### src/rtl/mem_bridge_pkg.sv
// Shared definitions for the MIPS memory bridge: FSM state codes, MMIO offsets, word width.
package mem_bridge_pkg;

  localparam int WORD_W = 32;

  typedef logic [1:0] state_t;

  localparam state_t ST_IDLE    = 2'd0;
  localparam state_t ST_ACCESS  = 2'd1;
  localparam state_t ST_CAPTURE = 2'd2;

  localparam logic [3:0] OFF_COUNTER = 4'h0;
  localparam logic [3:0] OFF_LED     = 4'h4;

endpackage

### src/rtl/mmio_regs.sv
// MMIO register block: free-running cycle counter, byte-writable LED register, read mux.
module mmio_regs
  import mem_bridge_pkg::*;
#(
  parameter int LED_W = 16
) (
  input  logic              clk,
  input  logic              rst,
  input  logic              we,
  input  logic [3:0]        be,
  input  logic [3:0]        off,
  input  logic [WORD_W-1:0] wdata,
  output logic [WORD_W-1:0] rdata,
  output logic [LED_W-1:0]  leds
);

  logic [WORD_W-1:0] count_q, count_d;
  logic [LED_W-1:0]  leds_q, leds_d;
  logic              unused_bits;

  assign unused_bits = ^{be[3:2], wdata[WORD_W-1:16]};

  // Only byte lanes 0 and 1 are writable; LED bits above 15 stay at reset value.
  always_comb begin
    count_d = count_q + 32'd1;
    leds_d  = leds_q;
    if (we && off == OFF_LED) begin
      for (int i = 0; i < LED_W; i++) begin
        if (i < 8 && be[0]) begin
          leds_d[i] = wdata[i];
        end else if (i >= 8 && i < 16 && be[1]) begin
          leds_d[i] = wdata[i];
        end
      end
    end
  end

  always_comb begin
    rdata = '0;
    case (off)
      OFF_COUNTER: rdata = count_q;
      OFF_LED: begin
        for (int i = 0; i < LED_W && i < WORD_W; i++) begin
          rdata[i] = leds_q[i];
        end
      end
      default: rdata = '0;
    endcase
  end

  always_ff @(posedge clk) begin
    if (rst) begin
      count_q <= '0;
      leds_q  <= '0;
    end else begin
      count_q <= count_d;
      leds_q  <= leds_d;
    end
  end

  assign leds = leds_q;

endmodule

### src/rtl/mem_bridge.sv
// Arbitrates MIPS fetch and data requests onto one synchronous-read RAM port with
// configurable wait states, and serves a small MMIO window in a single cycle.
module mem_bridge
  import mem_bridge_pkg::*;
#(
  parameter int          DEPTH_LOG2  = 10,
  parameter int          WAIT_CYCLES = 1,
  parameter logic [31:0] MMIO_BASE   = 32'hFFFF_0000,
  parameter int          LED_W       = 16
) (
  input  logic                  clk,
  input  logic                  rst,
  input  logic                  i_req,
  input  logic [31:0]           i_addr,
  output logic [31:0]           i_rdata,
  output logic                  i_valid,
  input  logic                  d_req,
  input  logic                  d_we,
  input  logic [3:0]            d_be,
  input  logic [31:0]           d_addr,
  input  logic [31:0]           d_wdata,
  output logic [31:0]           d_rdata,
  output logic                  d_valid,
  output logic                  stall,
  output logic                  mem_en,
  output logic [3:0]            mem_we,
  output logic [DEPTH_LOG2-1:0] mem_addr,
  output logic [31:0]           mem_wdata,
  input  logic [31:0]           mem_rdata,
  output logic [LED_W-1:0]      leds
);

  localparam logic [3:0] WAIT_INIT = (WAIT_CYCLES > 0) ? 4'(WAIT_CYCLES - 1) : 4'd0;

  state_t            state_q, state_d;
  logic [3:0]        wait_q, wait_d;
  logic              is_data_q, is_data_d;
  logic              is_store_q, is_store_d;
  logic              i_valid_q, i_valid_d;
  logic              d_valid_q, d_valid_d;
  logic [WORD_W-1:0] i_rdata_q, i_rdata_d;
  logic [WORD_W-1:0] d_rdata_q, d_rdata_d;

  logic              i_pend, d_pend, mmio_hit, mmio_we;
  logic [WORD_W-1:0] mmio_rdata;
  logic              unused_addr;

  assign unused_addr = ^{i_addr[31:DEPTH_LOG2+2], i_addr[1:0]};

  // A request whose valid is showing this cycle is already complete, not pending.
  assign i_pend   = i_req & ~i_valid_q;
  assign d_pend   = d_req & ~d_valid_q;
  assign mmio_hit = (d_addr[31:4] == MMIO_BASE[31:4]);

  assign mem_addr  = d_pend ? d_addr[DEPTH_LOG2+1:2] : i_addr[DEPTH_LOG2+1:2];
  assign mem_wdata = d_wdata;

  always_comb begin
    state_d    = state_q;
    wait_d     = wait_q;
    is_data_d  = is_data_q;
    is_store_d = is_store_q;
    i_valid_d  = 1'b0;
    d_valid_d  = 1'b0;
    i_rdata_d  = i_rdata_q;
    d_rdata_d  = d_rdata_q;
    mem_en     = 1'b0;
    mem_we     = 4'b0000;
    mmio_we    = 1'b0;
    case (state_q)
      ST_IDLE: begin
        if (d_pend && mmio_hit) begin
          d_valid_d = 1'b1;
          mmio_we   = d_we;
          if (!d_we) begin
            d_rdata_d = mmio_rdata;
          end
        end else if (d_pend || i_pend) begin
          mem_en     = 1'b1;
          mem_we     = (d_pend && d_we) ? d_be : 4'b0000;
          is_data_d  = d_pend;
          is_store_d = d_pend && d_we;
          wait_d     = WAIT_INIT;
          state_d    = (WAIT_CYCLES == 0) ? ST_CAPTURE : ST_ACCESS;
        end
      end
      ST_ACCESS: begin
        if (wait_q == 4'd0) begin
          state_d = ST_CAPTURE;
        end else begin
          wait_d = wait_q - 4'd1;
        end
      end
      ST_CAPTURE: begin
        state_d = ST_IDLE;
        if (is_data_q) begin
          d_valid_d = 1'b1;
          if (!is_store_q) begin
            d_rdata_d = mem_rdata;
          end
        end else begin
          i_valid_d = 1'b1;
          i_rdata_d = mem_rdata;
        end
      end
      default: state_d = ST_IDLE;
    endcase
    if (rst) begin
      mem_en  = 1'b0;
      mem_we  = 4'b0000;
      mmio_we = 1'b0;
    end
  end

  always_ff @(posedge clk) begin
    if (rst) begin
      state_q    <= ST_IDLE;
      wait_q     <= '0;
      is_data_q  <= 1'b0;
      is_store_q <= 1'b0;
      i_valid_q  <= 1'b0;
      d_valid_q  <= 1'b0;
      i_rdata_q  <= '0;
      d_rdata_q  <= '0;
    end else begin
      state_q    <= state_d;
      wait_q     <= wait_d;
      is_data_q  <= is_data_d;
      is_store_q <= is_store_d;
      i_valid_q  <= i_valid_d;
      d_valid_q  <= d_valid_d;
      i_rdata_q  <= i_rdata_d;
      d_rdata_q  <= d_rdata_d;
    end
  end

  mmio_regs #(
    .LED_W (LED_W)
  ) u_mmio (
    .clk   (clk),
    .rst   (rst),
    .we    (mmio_we),
    .be    (d_be),
    .off   (d_addr[3:0]),
    .wdata (d_wdata),
    .rdata (mmio_rdata),
    .leds  (leds)
  );

  assign i_valid = i_valid_q;
  assign d_valid = d_valid_q;
  assign i_rdata = i_rdata_q;
  assign d_rdata = d_rdata_q;
  assign stall   = ~rst & ((i_req & ~i_valid_q) | (d_req & ~d_valid_q));

endmodule
### config.mk
export PLATFORM = ihp-sg13g2
export DESIGN_NAME = mem_bridge
export DESIGN_NICKNAME = d
export VERILOG_FILES = /design/src/rtl/mem_bridge_pkg.sv /design/src/rtl/mmio_regs.sv /design/src/rtl/mem_bridge.sv
export SDC_FILE = /design/constraint.sdc
export NUM_CORES = 1
export LEC_CHECK = 0
export ABC_AREA = 1
export BUFFER_PORTS_ARGS = -buffer_cell sg13g2_buf_2
export CAP_MARGIN = 30
export CORE_ASPECT_RATIO = 0.7
export CORE_MARGIN = 20
export CORE_UTILIZATION = 55
export CTS_CLUSTER_DIAMETER = 30
export DETAILED_ROUTE_END_ITERATION = 6
export PLACE_DENSITY = 0.88
export SYNTH_ARGS = -nofsm -noshare
export SYNTH_HDL_FRONTEND = slang
export SYNTH_HIERARCHICAL = 1
export SYNTH_SLANG_ARGS = --single-unit
### constraint.sdc
create_clock -name clk -period 2.7 [get_ports clk]
set_input_delay 0.135 -clock clk [delete_from_list [all_inputs] [get_ports clk]]
set_output_delay 0.135 -clock clk [all_outputs]
set_load 0.05 [all_outputs]
==> results.md, run 1 <==
* Outcome: finished, violations left
* Failing checks: fanout limit
* Worst path cell trace: inv_4, nor3_2, nand4_1, nor3_2, nand4_1, nor3_2, nand4_1, nor2_1, o21ai_1, nor2b_1
* Antenna violations before repair at 0
* Post-synth cell types at 26
* Detailed placement HPWL at roughly 23000 um
* Vias in the first global route at 6893
* Multi-input gate area at 4470 um^2
* Final antenna-violating net count at 0
* Min Tclk post-route at between 2 and 2.5 ns
* Peak supply drop at around 5000 uV
* Sequential share of the synthesized area at 0.513
* Simple-Gate Fraction of Synth Area at 0.247
* # fillers at approximately 700
* Crit path from: u_mmio/count_q[2]$_SDFF_PP0_
* Mapped Cells at roughly 820
* Row count at 31
* PD cells at 376 nW/um^2
* TritonCTS clock tree: done
* Slew Viols, Final at 0
* Crit end category: flop
* Post-synth top area share at 0.513
* Total of max-cap violations at 0
* Utilization after layout at 0.820
* Critical Path Fanout Max at 5
* DRT Wirelength at roughly 36000 um
* Clock Skews at roughly 0.011 ns
* Max Buffers Root-to-Sink at 3
* Most common cell after layout, fill and taps aside: buf_2
* TAP cells at 0
* Port Buffer Count at approximately 210
* RSZ-0062 raised after global routing: false
* DR vias at about 7300
* Reg clk slew, reported paths at approximately 0.030 ns
* Worst Max-Slew Pin Slew at 0.396 ns
* Most frequent cells in the layout: buf_2, dfrbpq_1, tiehi, inv_1, nor2_1
* Area Growth Syn to Fin at 43.0%
* GPL Wtd Cong at between 0.5 and 0.6
* Fmax achieved at between 400 and 500 MHz
* Core ar. at between 20000 and 25000 um^2
* Leak Pwr at slightly below 400 nW
* Worst r2r dst: u_mmio/count_q[28]$_SDFF_PP0_
* All-Layer GR Usage at 0.135
* Main synth FF type: dfrbpq_1
* Slew HR at 0.842
* R2R depth at 10
* Die Ht at around 160 um
* CTS Sinks at between 100 and 150
* Clock latency on the worst-skew pair at around 0.37 ns
* Tot Pwr at approximately 6.3 mW
* H-tree Lvls at 5
* Mean post-synth cell area at roughly 14 um^2
* Via/cell ratio at 5.86
* Hold_sp: d_wdata[0]
* Starting Density at 0.573
* Worst Hold Path Cells at 3
* Post-synthesis mux area share at 0.00468
* CTS root buf: buf_8
* # diodes at 0
* Setup slack at placement at approximately 0.57 ns
* TritonRoute pass-1 iters at 5
* Largest net degree at the start of global routing at 17
* Synth warn at 4
* Max-fanout violation count at 1
* Synth Register Bits at ~120
* Final setup fails at 0
* Worst Hold End: u_mmio/leds[0]$_SDFFE_PP0P_
* IO Pins at 267
* Hold Crit Class: in -> reg
* Wire length per cell at approximately 29 um
* Layout Nets at around 1400
* Worst path slowest cell: nand4_1
* Setup TNS at 0 ns
* Crit path DAT at 2.65 ns
* Final hold violations at 0
* Top post-synthesis cells by area: dfrbpq_1, a21oi_1, o21ai_1, nor2_1, inv_1
* Die area at between 30000 and 40000 um^2
* Crit path kind: reg -> reg
* Worst setup SP type: flop
* Largest family of logic cells by synthesized area: simple AND/OR/NAND/NOR gates
* RR Startpoint: u_mmio/count_q[2]$_SDFF_PP0_
* Share of layout cells above drive strength 1 at 0.224
* Final period util at 0.900
* Total CTS buffers at 49
* Die Span X at about 210 um
* Largest stage delay on the critical path at ~0.34 ns
* Residual DRC at 0
* Compound-gate portion of the synthesized area at 0.133
* Req. time, crit path at between 2 and 3 ns
* Starting DRC count in detailed routing at around 580
* First-pass GRT wire length at between 50000 and 60000 um
* Final worst slack at roughly 0.27 ns
* WHS at 0.0193 ns
* Reg area at between 5000 and 6000 um^2
* Grt total ovfl at 0
* Post-CTS Setup Inserts at 0
* Post-Syn Area at between 10000 and 15000 um^2
* XOR/XNOR Fraction of Synth Area at 0
* Synth area leader: dfrbpq_1
* Reg2Reg Setup Slack at between 0.2 and 0.3 ns
## per-stage QoR
| step | area, um^2 | cells |
|---|---|---|
| final | 16600 | 1248 |
| after CTS | 16600 | 1248 |
| after floorplan | 12500 | 944 |
| after detailed placement | 14300 | 1146 |
| after global placement | 14300 | 1146 |
| after global routing | 16600 | 1248 |
## registers in the layout, summed over array words and instances, names as in the netlist
name and flops:
u_mmio/leds 16, i_rdata 32, is_store_q 1, d_rdata 32, state_q 2, u_mmio/count_q 32
is_data_q 1, i_valid 1, d_valid 1, wait_q 4
## area by class of cell
type                       count  share of cell area
multi-input combinational    514               0.269
inverter                     110              0.0365
clock buffer                  49              0.0904
tie                          122              0.0532
timing repair buffer         325               0.190
sequential                   122               0.359
clock inverter                 6             0.00196
## timing repair
item | 4_1_cts | 5_1_grt
gates resized for setup | 0 | 0
endpoints found under the setup margin | 0 | 0
endpoints found under the hold margin | 47 | 0
hold buffers | 47 | 0
## critical path: cells and delay by family (launching register included)
kind / cells / cell delay [ns]
DFF: 1 / 0.24
AOI/OAI and AO/OA: 1 / 0.14
and+or+nand+nor: 8 / 1.83
buffers and inverters: 1 / 0.06
## worst max path at each step
| stage | to | slack [ns] |
|---|---|---|
| after floorplan | u_mmio/count_q[31]$_SDFF_PP0_ | 0.95 |
| after global placement | u_mmio/count_q[31]$_SDFF_PP0_ | 0.66 |
| after detailed placement | u_mmio/count_q[29]$_SDFF_PP0_ | 0.57 |
| after CTS | u_mmio/count_q[28]$_SDFF_PP0_ | 0.35 |
| after global routing | u_mmio/count_q[28]$_SDFF_PP0_ | 0.05 |
| final | u_mmio/count_q[28]$_SDFF_PP0_ | 0.27 |
## power by group
part / internal (mW) / total (mW) / switching [mW]
registers: 2.67 / 2.73 / 0.0638
logic: 0.318 / 1.03 / 0.711
clock network: 1.76 / 2.50 / 0.737
## Yosys cell counts (all sizes together) (2+ instances only)
cell and count:
nor2b 52, nand2 73, dfrbpq 122, tiehi 2
nor3 62, a21oi 92, nand4 4, mux2 3
o21ai 77, buf 76, inv 110, nand3 41
nand2b 7, and2 3, nor2 96
## layer usage
metal,track usage,wire [um],up-vias
Metal3,0.204,15300,446
Metal4,0.0121,2960,7
Metal1,-,-,3452
Metal5,0,56,-
Metal2,0.340,17300,3405
## logic make-up (layout without fill, tap and decap cells)
logic type	Yosys count	after routing
and+or+nand+nor	341	341
AOI/OAI and AO/OA	170	170
buffers and inverters	186	490
DFF	122	122
other	2	122
muxes	3	3
No activity file was read; power rests on OpenSTA's default activity.
==> inputs of run 2 (changes only) <==
--- a/config.mk
+++ b/config.mk
@@ -6,14 +6,15 @@
 export NUM_CORES = 1
 export LEC_CHECK = 0
 export ABC_AREA = 1
-export BUFFER_PORTS_ARGS = -buffer_cell sg13g2_buf_2
+export BUFFER_PORTS_ARGS = -buffer_cell sg13g2_buf_1
 export CAP_MARGIN = 30
 export CORE_ASPECT_RATIO = 0.7
 export CORE_MARGIN = 20
-export CORE_UTILIZATION = 55
+export CORE_UTILIZATION = 42
 export CTS_CLUSTER_DIAMETER = 30
+export CTS_CLUSTER_SIZE = 6
 export DETAILED_ROUTE_END_ITERATION = 6
-export PLACE_DENSITY = 0.88
+export PLACE_DENSITY = 0.7
 export SYNTH_ARGS = -nofsm -noshare
 export SYNTH_HDL_FRONTEND = slang
 export SYNTH_HIERARCHICAL = 1
==> results.md, run 2 (synthesized netlist as in run 1, its figures left out) <==
* Outcome: finished, violations left
* Failing checks: fanout limit
* Slew HR at 0.827 (-0.0153)
* Detailed placement HPWL at 22700 um (-2.4%)
* Slew Viols, Final at 0 (unchanged)
* TAP cells at 0 (unchanged)
* IO Pins at 267 (unchanged)
* CTS root buf: buf_8
* Share of layout cells above drive strength 1 at 0.0548 (-0.169)
* Area after DPL at 13900 um^2 (-3.0%)
* Grt total ovfl at 0 (unchanged)
* Min Tclk post-route at 2.15 ns (-0.283 ns)
* Port Buffer Count at 212 (unchanged)
* Final antenna-violating net count at 0 (unchanged)
* Core ar. at 27000 um^2 (+33%)
* Reg clk slew, reported paths at 0.03 ns (about the same)
* TritonCTS clock tree: done
* GPL Wtd Cong at 0.600 (+9.1%)
* Die Ht at 179 um (+11%)
* Reg area at 5980 um^2 (unchanged)
* Antenna violations before repair at 0 (unchanged)
* Bufs and invs on worst path at 0 (-1)
* Post-CTS Setup Inserts at 0 (unchanged)
* First-pass GRT wire length at 44800 um (-14%)
* PD cells at 377 nW/um^2 (+0.30%)
* WHS at 0.0270 ns (+0.00775 ns)
* Total of max-cap violations at 0 (unchanged)
* Final setup fails at 0 (unchanged)
* Row count at 36 (+16%)
* Residual DRC at 0 (unchanged)
* Area Growth Syn to Fin at 39.4%
* Worst setup SP type: flop
* # fillers at 1438 (+110%)
* Multi-input gate area at 4470 um^2 (unchanged)
* Crit path kind: reg -> reg
* Crit path max-delay family: simple AND/OR/NAND/NOR gates
* Utilization after layout at 0.600 (-0.220)
* TritonRoute pass-1 iters at 4 (-1)
* H-tree Lvls at 5 (unchanged)
* Die Span X at 239 um (+12%)
* Hold Crit Class: in -> reg
* Cts repair resizes at 0 (unchanged)
* Peak supply drop at 8070 uV (+58%)
* Fin area at 16200 um^2 (-2.6%)
* Worst path cell trace: nand2_2, nor3_2, nand4_1, nor3_2, nand4_1, nor3_2, nand4_1, nor2_1, nand2_1, a21oi_1
* Die area at 42800 um^2 (+24%)
* Critical Path Fanout Max at 5 (unchanged)
* Vias in the first global route at 6638 (-3.7%)
* Max-fanout violation count at 1 (unchanged)
* Starting DRC count in detailed routing at 269 (-54%)
* Layout Nets at 1375 (-0.43%)
* DR vias at 6296 (-14%)
* Crit end category: flop
* Req. time, crit path at 2.94 ns (+0.02 ns)
* Wire length per cell at 23.5 um (-18%)
* Clock Skews at 0.00959 ns (-0.00141 ns)
* RSZ-0062 raised after global routing: false
* All-Layer GR Usage at 0.0907 (-0.0443)
* CTS Sinks at 122 (unchanged)
* Fmax achieved at 466 MHz (+13%)
* Largest net degree at the start of global routing at 17 (unchanged)
* Worst path slowest cell: nand4_1
* Tot Pwr at 6.11 mW (-2.3%)
* Clock latency on the worst-skew pair at 0.36 ns (about the same)
* Largest stage delay on the critical path at 0.31 ns (-0.03 ns)
* Final period util at 0.795 (-0.105)
* Total CTS buffers at 49 (unchanged)
* Final hold violations at 0 (unchanged)
* Setup TNS at 0 ns (unchanged)
* Most frequent cells in the layout: buf_1, dfrbpq_1, tiehi, inv_1, nor2_1
* Via/cell ratio at 5.07 (-13%)
* Crit path DAT at 2.39 ns (-0.26 ns)
* Starting Density at 0.430 (-0.143)
* Worst Max-Slew Pin Slew at 0.435 ns (+0.0383 ns)
* Max Buffers Root-to-Sink at 3 (unchanged)
* Most common cell after layout, fill and taps aside: buf_1
* DRT Wirelength at 29200 um (-18%)
* Leak Pwr at 780 nW (+100%)
* # diodes at 0 (unchanged)
==> run 2: through the flow <==
stage	setup WS [ns]	instances
after floorplan	0.947	944
after global routing	0.223	1242
after detailed placement	0.562	1140
final	0.552	1242
after CTS	0.562	1242
after global placement	0.613	1140
==> run 2: timing repair <==
| action | CTS | global route |
|---|---|---|
| endpoints found under the setup margin | 0 | 0 |
| hold buffers | 47 | 0 |
| hold endpoints to repair | 47 | 0 |
==> run 2: final timing paths <==
kind,cells after the start,from,to,slack (ns)
min reg2reg,1,wait_q[3]$_SDFFE_PP0P_,state_q[1]$_SDFFE_PP0P_,0.28
min,3,d_wdata[0],u_mmio/leds[0]$_SDFFE_PP0P_,0.03
max,10,u_mmio/count_q[0]$_SDFF_PP0_,u_mmio/count_q[29]$_SDFF_PP0_,0.55
max reg2reg,10,u_mmio/count_q[0]$_SDFF_PP0_,u_mmio/count_q[29]$_SDFF_PP0_,0.55
==> run 2: power by group <==
part / total (mW) / switching [mW] / internal [mW]
registers: 2.72 / 0.0572 / 2.67
logic: 0.927 / 0.661 / 0.266
clock network: 2.46 / 0.705 / 1.76
total: 6.11 / 1.42 / 4.69
==> run 2: cell type report <==
type	instances	share of cell area
Multi-Input combinational cell	514	0.276
Clock buffer	49	0.0927
Inverter	110	0.0375
Tie cell	122	0.0546
Clock inverter	6	0.00201
Timing Repair Buffer	319	0.169
Sequential cell	122	0.368
==> run 2: routing by layer <==
| layer | global-route usage | vias up | wire length, um |
|---|---|---|---|
| Metal3 | 0.159 | 63 | 14200 |
| Metal5 | 0 | - | 0 |
| Metal4 | 0 | 0 | 205 |
| Metal1 | - | 3435 | - |
| Metal2 | 0.210 | 2798 | 14800 |
==> run 2: worst min-delay path: cells and delay by family <==
kind / cells / cell delay (ns)
compound gates: 2 / 0.14
buf+inv: 1 / 0.08
==> inputs of run 3 (changes only) <==
--- a/config.mk
+++ b/config.mk
@@ -14,7 +14,7 @@
 export CTS_CLUSTER_DIAMETER = 30
 export CTS_CLUSTER_SIZE = 6
 export DETAILED_ROUTE_END_ITERATION = 6
-export PLACE_DENSITY = 0.7
+export PLACE_DENSITY = 0.73
 export SYNTH_ARGS = -nofsm -noshare
 export SYNTH_HDL_FRONTEND = slang
 export SYNTH_HIERARCHICAL = 1
==> constraint.sdc (replaced) <==
create_clock -name clk -period 1.94 [get_ports clk]
set_input_delay 0.097 -clock clk [delete_from_list [all_inputs] [get_ports clk]]
set_output_delay 0.097 -clock clk [all_outputs]
set_load 0.05 [all_outputs]
==> results.md, run 3 (synthesized netlist as in run 1, its figures left out) <==
* Vias in the first global route at 6551 (-1.3%)
* Setup TNS at 0 ns (unchanged)
* Most frequent cells in the layout: buf_1, dfrbpq_1, tiehi, inv_1
* Sw power at 2.01 mW (+41%)
* IO Pins at 267 (unchanged)
* Power share of the clock group at 0.403 (about the same)
* GPL Wtd Cong at 0.605 (+0.95%)
* WHS at 0.00802 ns (-0.0190 ns)
* Req. time, crit path at 2.19 ns (-0.75 ns)
* Grt total ovfl at 0 (unchanged)
* # diodes at 0 (unchanged)
* Sw Ratio at 0.235 (+0.00212)
* Die area at 42800 um^2 (unchanged)
* Critical Path Fanout Max at 4 (-1)
* Starting Density at 0.430 (unchanged)
* First-pass GRT wire length at 45600 um (+1.7%)
* RR Startpoint: u_mmio/count_q[0]$_SDFF_PP0_
* Row count at 36 (unchanged)
* DR vias at 6538 (+3.8%)
* Area Growth Syn to Fin at 41.6%
* Outcome: finished, violations left
* Hold_sp: rst
* DR WL Metal3 at 14000 um (-1.0%)
* Final setup fails at 0 (unchanged)
* Worst setup SP type: flop
* Crit end category: flop
* Final period util at 0.946 (+0.150)
* PD cells at 519 nW/um^2 (+38%)
* Worst Max-Slew Pin Slew at 0.397 ns (-0.0374 ns)
* Most common cell after layout, fill and taps aside: buf_1
* Detailed placement HPWL at 23800 um (+4.7%)
* Int Pwr at 6.54 mW (+39%)
* CTS Sinks at 122 (unchanged)
* Core ar. at 27000 um^2 (unchanged)
* Crit path DAT at 2.08 ns (-0.31 ns)
* Port Buffer Count at 212 (unchanged)
* Clock latency on the worst-skew pair at 0.36 ns (about the same)
* Metal2 Wirelength at 15800 um (+6.5%)
* TritonCTS clock tree: done
* All-Layer GR Usage at 0.0935 (+0.00280)
* Die Span X at 239 um (unchanged)
* TAP cells at 0 (unchanged)
* Clock Skews at 0.00895 ns (-0.000636 ns)
* TritonRoute pass-1 iters at 5 (+1)
* Fmax achieved at 545 MHz (+17%)
* Logic pwr share at 0.154 (+0.002)
* Leak Pwr at 755 nW (-3.2%)
* Crit path kind: reg -> reg
* Residual DRC at 0 (unchanged)
* Final antenna-violating net count at 0 (unchanged)
* Total of max-cap violations at 0 (unchanged)
* Metal4 WL at 800 um (+290%)
* Starting DRC count in detailed routing at 320 (+19%)
* Slew Viols, Final at 0 (unchanged)
* Share of layout cells above drive strength 1 at 0.0598 (+0.00509)
* Antenna violations before repair at 0 (unchanged)
* Post-Layout Cell Count at 1270 (+2.3%)
* Placed cell count at 1153 (+1.1%)
* Reg clk slew, reported paths at 0.03 ns (about the same)
* Failing checks: fanout limit
* Final hold violations at 0 (unchanged)
* CTS root buf: buf_8
* Crit path from: u_mmio/count_q[0]$_SDFF_PP0_
* Layout Nets at 1403 (+2.0%)
* Die Ht at 179 um (unchanged)
* Slew HR at 0.842 (+0.0149)
* Wire length per cell at 24.1 um (+2.5%)
* Max Buffers Root-to-Sink at 3 (unchanged)
* DRT Wirelength at 30700 um (+4.8%)
* Largest net degree at the start of global routing at 17 (unchanged)
* Hold Crit Class: in -> reg
* Max-fanout violation count at 1 (unchanged)
* Peak supply drop at 7080 uV (-12%)
* H-tree Lvls at 5 (unchanged)
* Via/cell ratio at 5.15 (+1.6%)
* Min Tclk post-route at 1.83 ns (-0.313 ns)
* Total CTS buffers at 49 (unchanged)
* Flop pwr share at 0.443 (-0.002)
run 3: power by group through the flow:
stage	registers [mW]	clock network [mW]	logic [mW]
final	3.79	3.45	1.32
after global routing	3.80	3.59	1.44
after CTS	3.78	3.46	1.31
after detailed placement	3.81	0	1.25
after global placement	3.80	0	1.23
after floorplan	4.08	0	0.632
run 3: stage by stage:
stage                      util  power [mW]  cell area (um^2)  setup slack (ns)
after floorplan               -        4.71             12500             0.187
after global placement    0.519        5.03             14000            0.0841
after detailed placement  0.519        5.06             14000            0.0463
after CTS                 0.605        8.56             16400            0.0271
after global routing      0.609        8.83             16500           -0.0146
final                     0.609        8.55             16500             0.105
run 3: timing repair:
action / in CTS / in global routing
hold buffers: 49 / 0
resized for setup: 0 / 4
setup buffers: 0 / 13
hold endpoints to repair: 48 / 0
endpoints found under the setup margin: 0 / 14
run 3: cell type report:
| class | instances | area (um^2) |
|---|---|---|
| multi-input combinational | 514 | 4480 |
| timing repair buffer | 347 | 2990 |
| clock inverter | 6 | 32.7 |
| clock buffer | 49 | 1500 |
| fill | 1475 | 10600 |
| tie | 122 | 885 |
| inverter | 110 | 608 |
| sequential | 122 | 5980 |
run 3: final timing paths:
path                                                       to  slack [ns]  depth (start not counted)
worst max register to register  u_mmio/count_q[31]$_SDFF_PP0_        0.11                         13
worst max-delay path            u_mmio/count_q[31]$_SDFF_PP0_        0.11                         13
worst min register to register        state_q[1]$_SDFFE_PP0P_        0.27                          1
worst min-delay path             u_mmio/count_q[2]$_SDFF_PP0_       0.008                          2
run 3: worst max-delay path, stage by stage, from the launching register on:
cell      delay [ns]
dfrbpq_1        0.21
nand2_2         0.08
nor3_2          0.13
nand4_1         0.13
buf_2           0.11
nor3_2          0.13
nand4_1         0.18
nor3_2          0.18
nand4_1         0.13
buf_2           0.12
nor3_2          0.11
nand2_2         0.08
nand2_2         0.04
nor2b_2         0.09
run 3: per-layer routing:
layer,share of wire,GRT usage
Metal3,0.46,0.155
Metal2,0.52,0.229
Metal5,0,0
Metal4,0.026,0
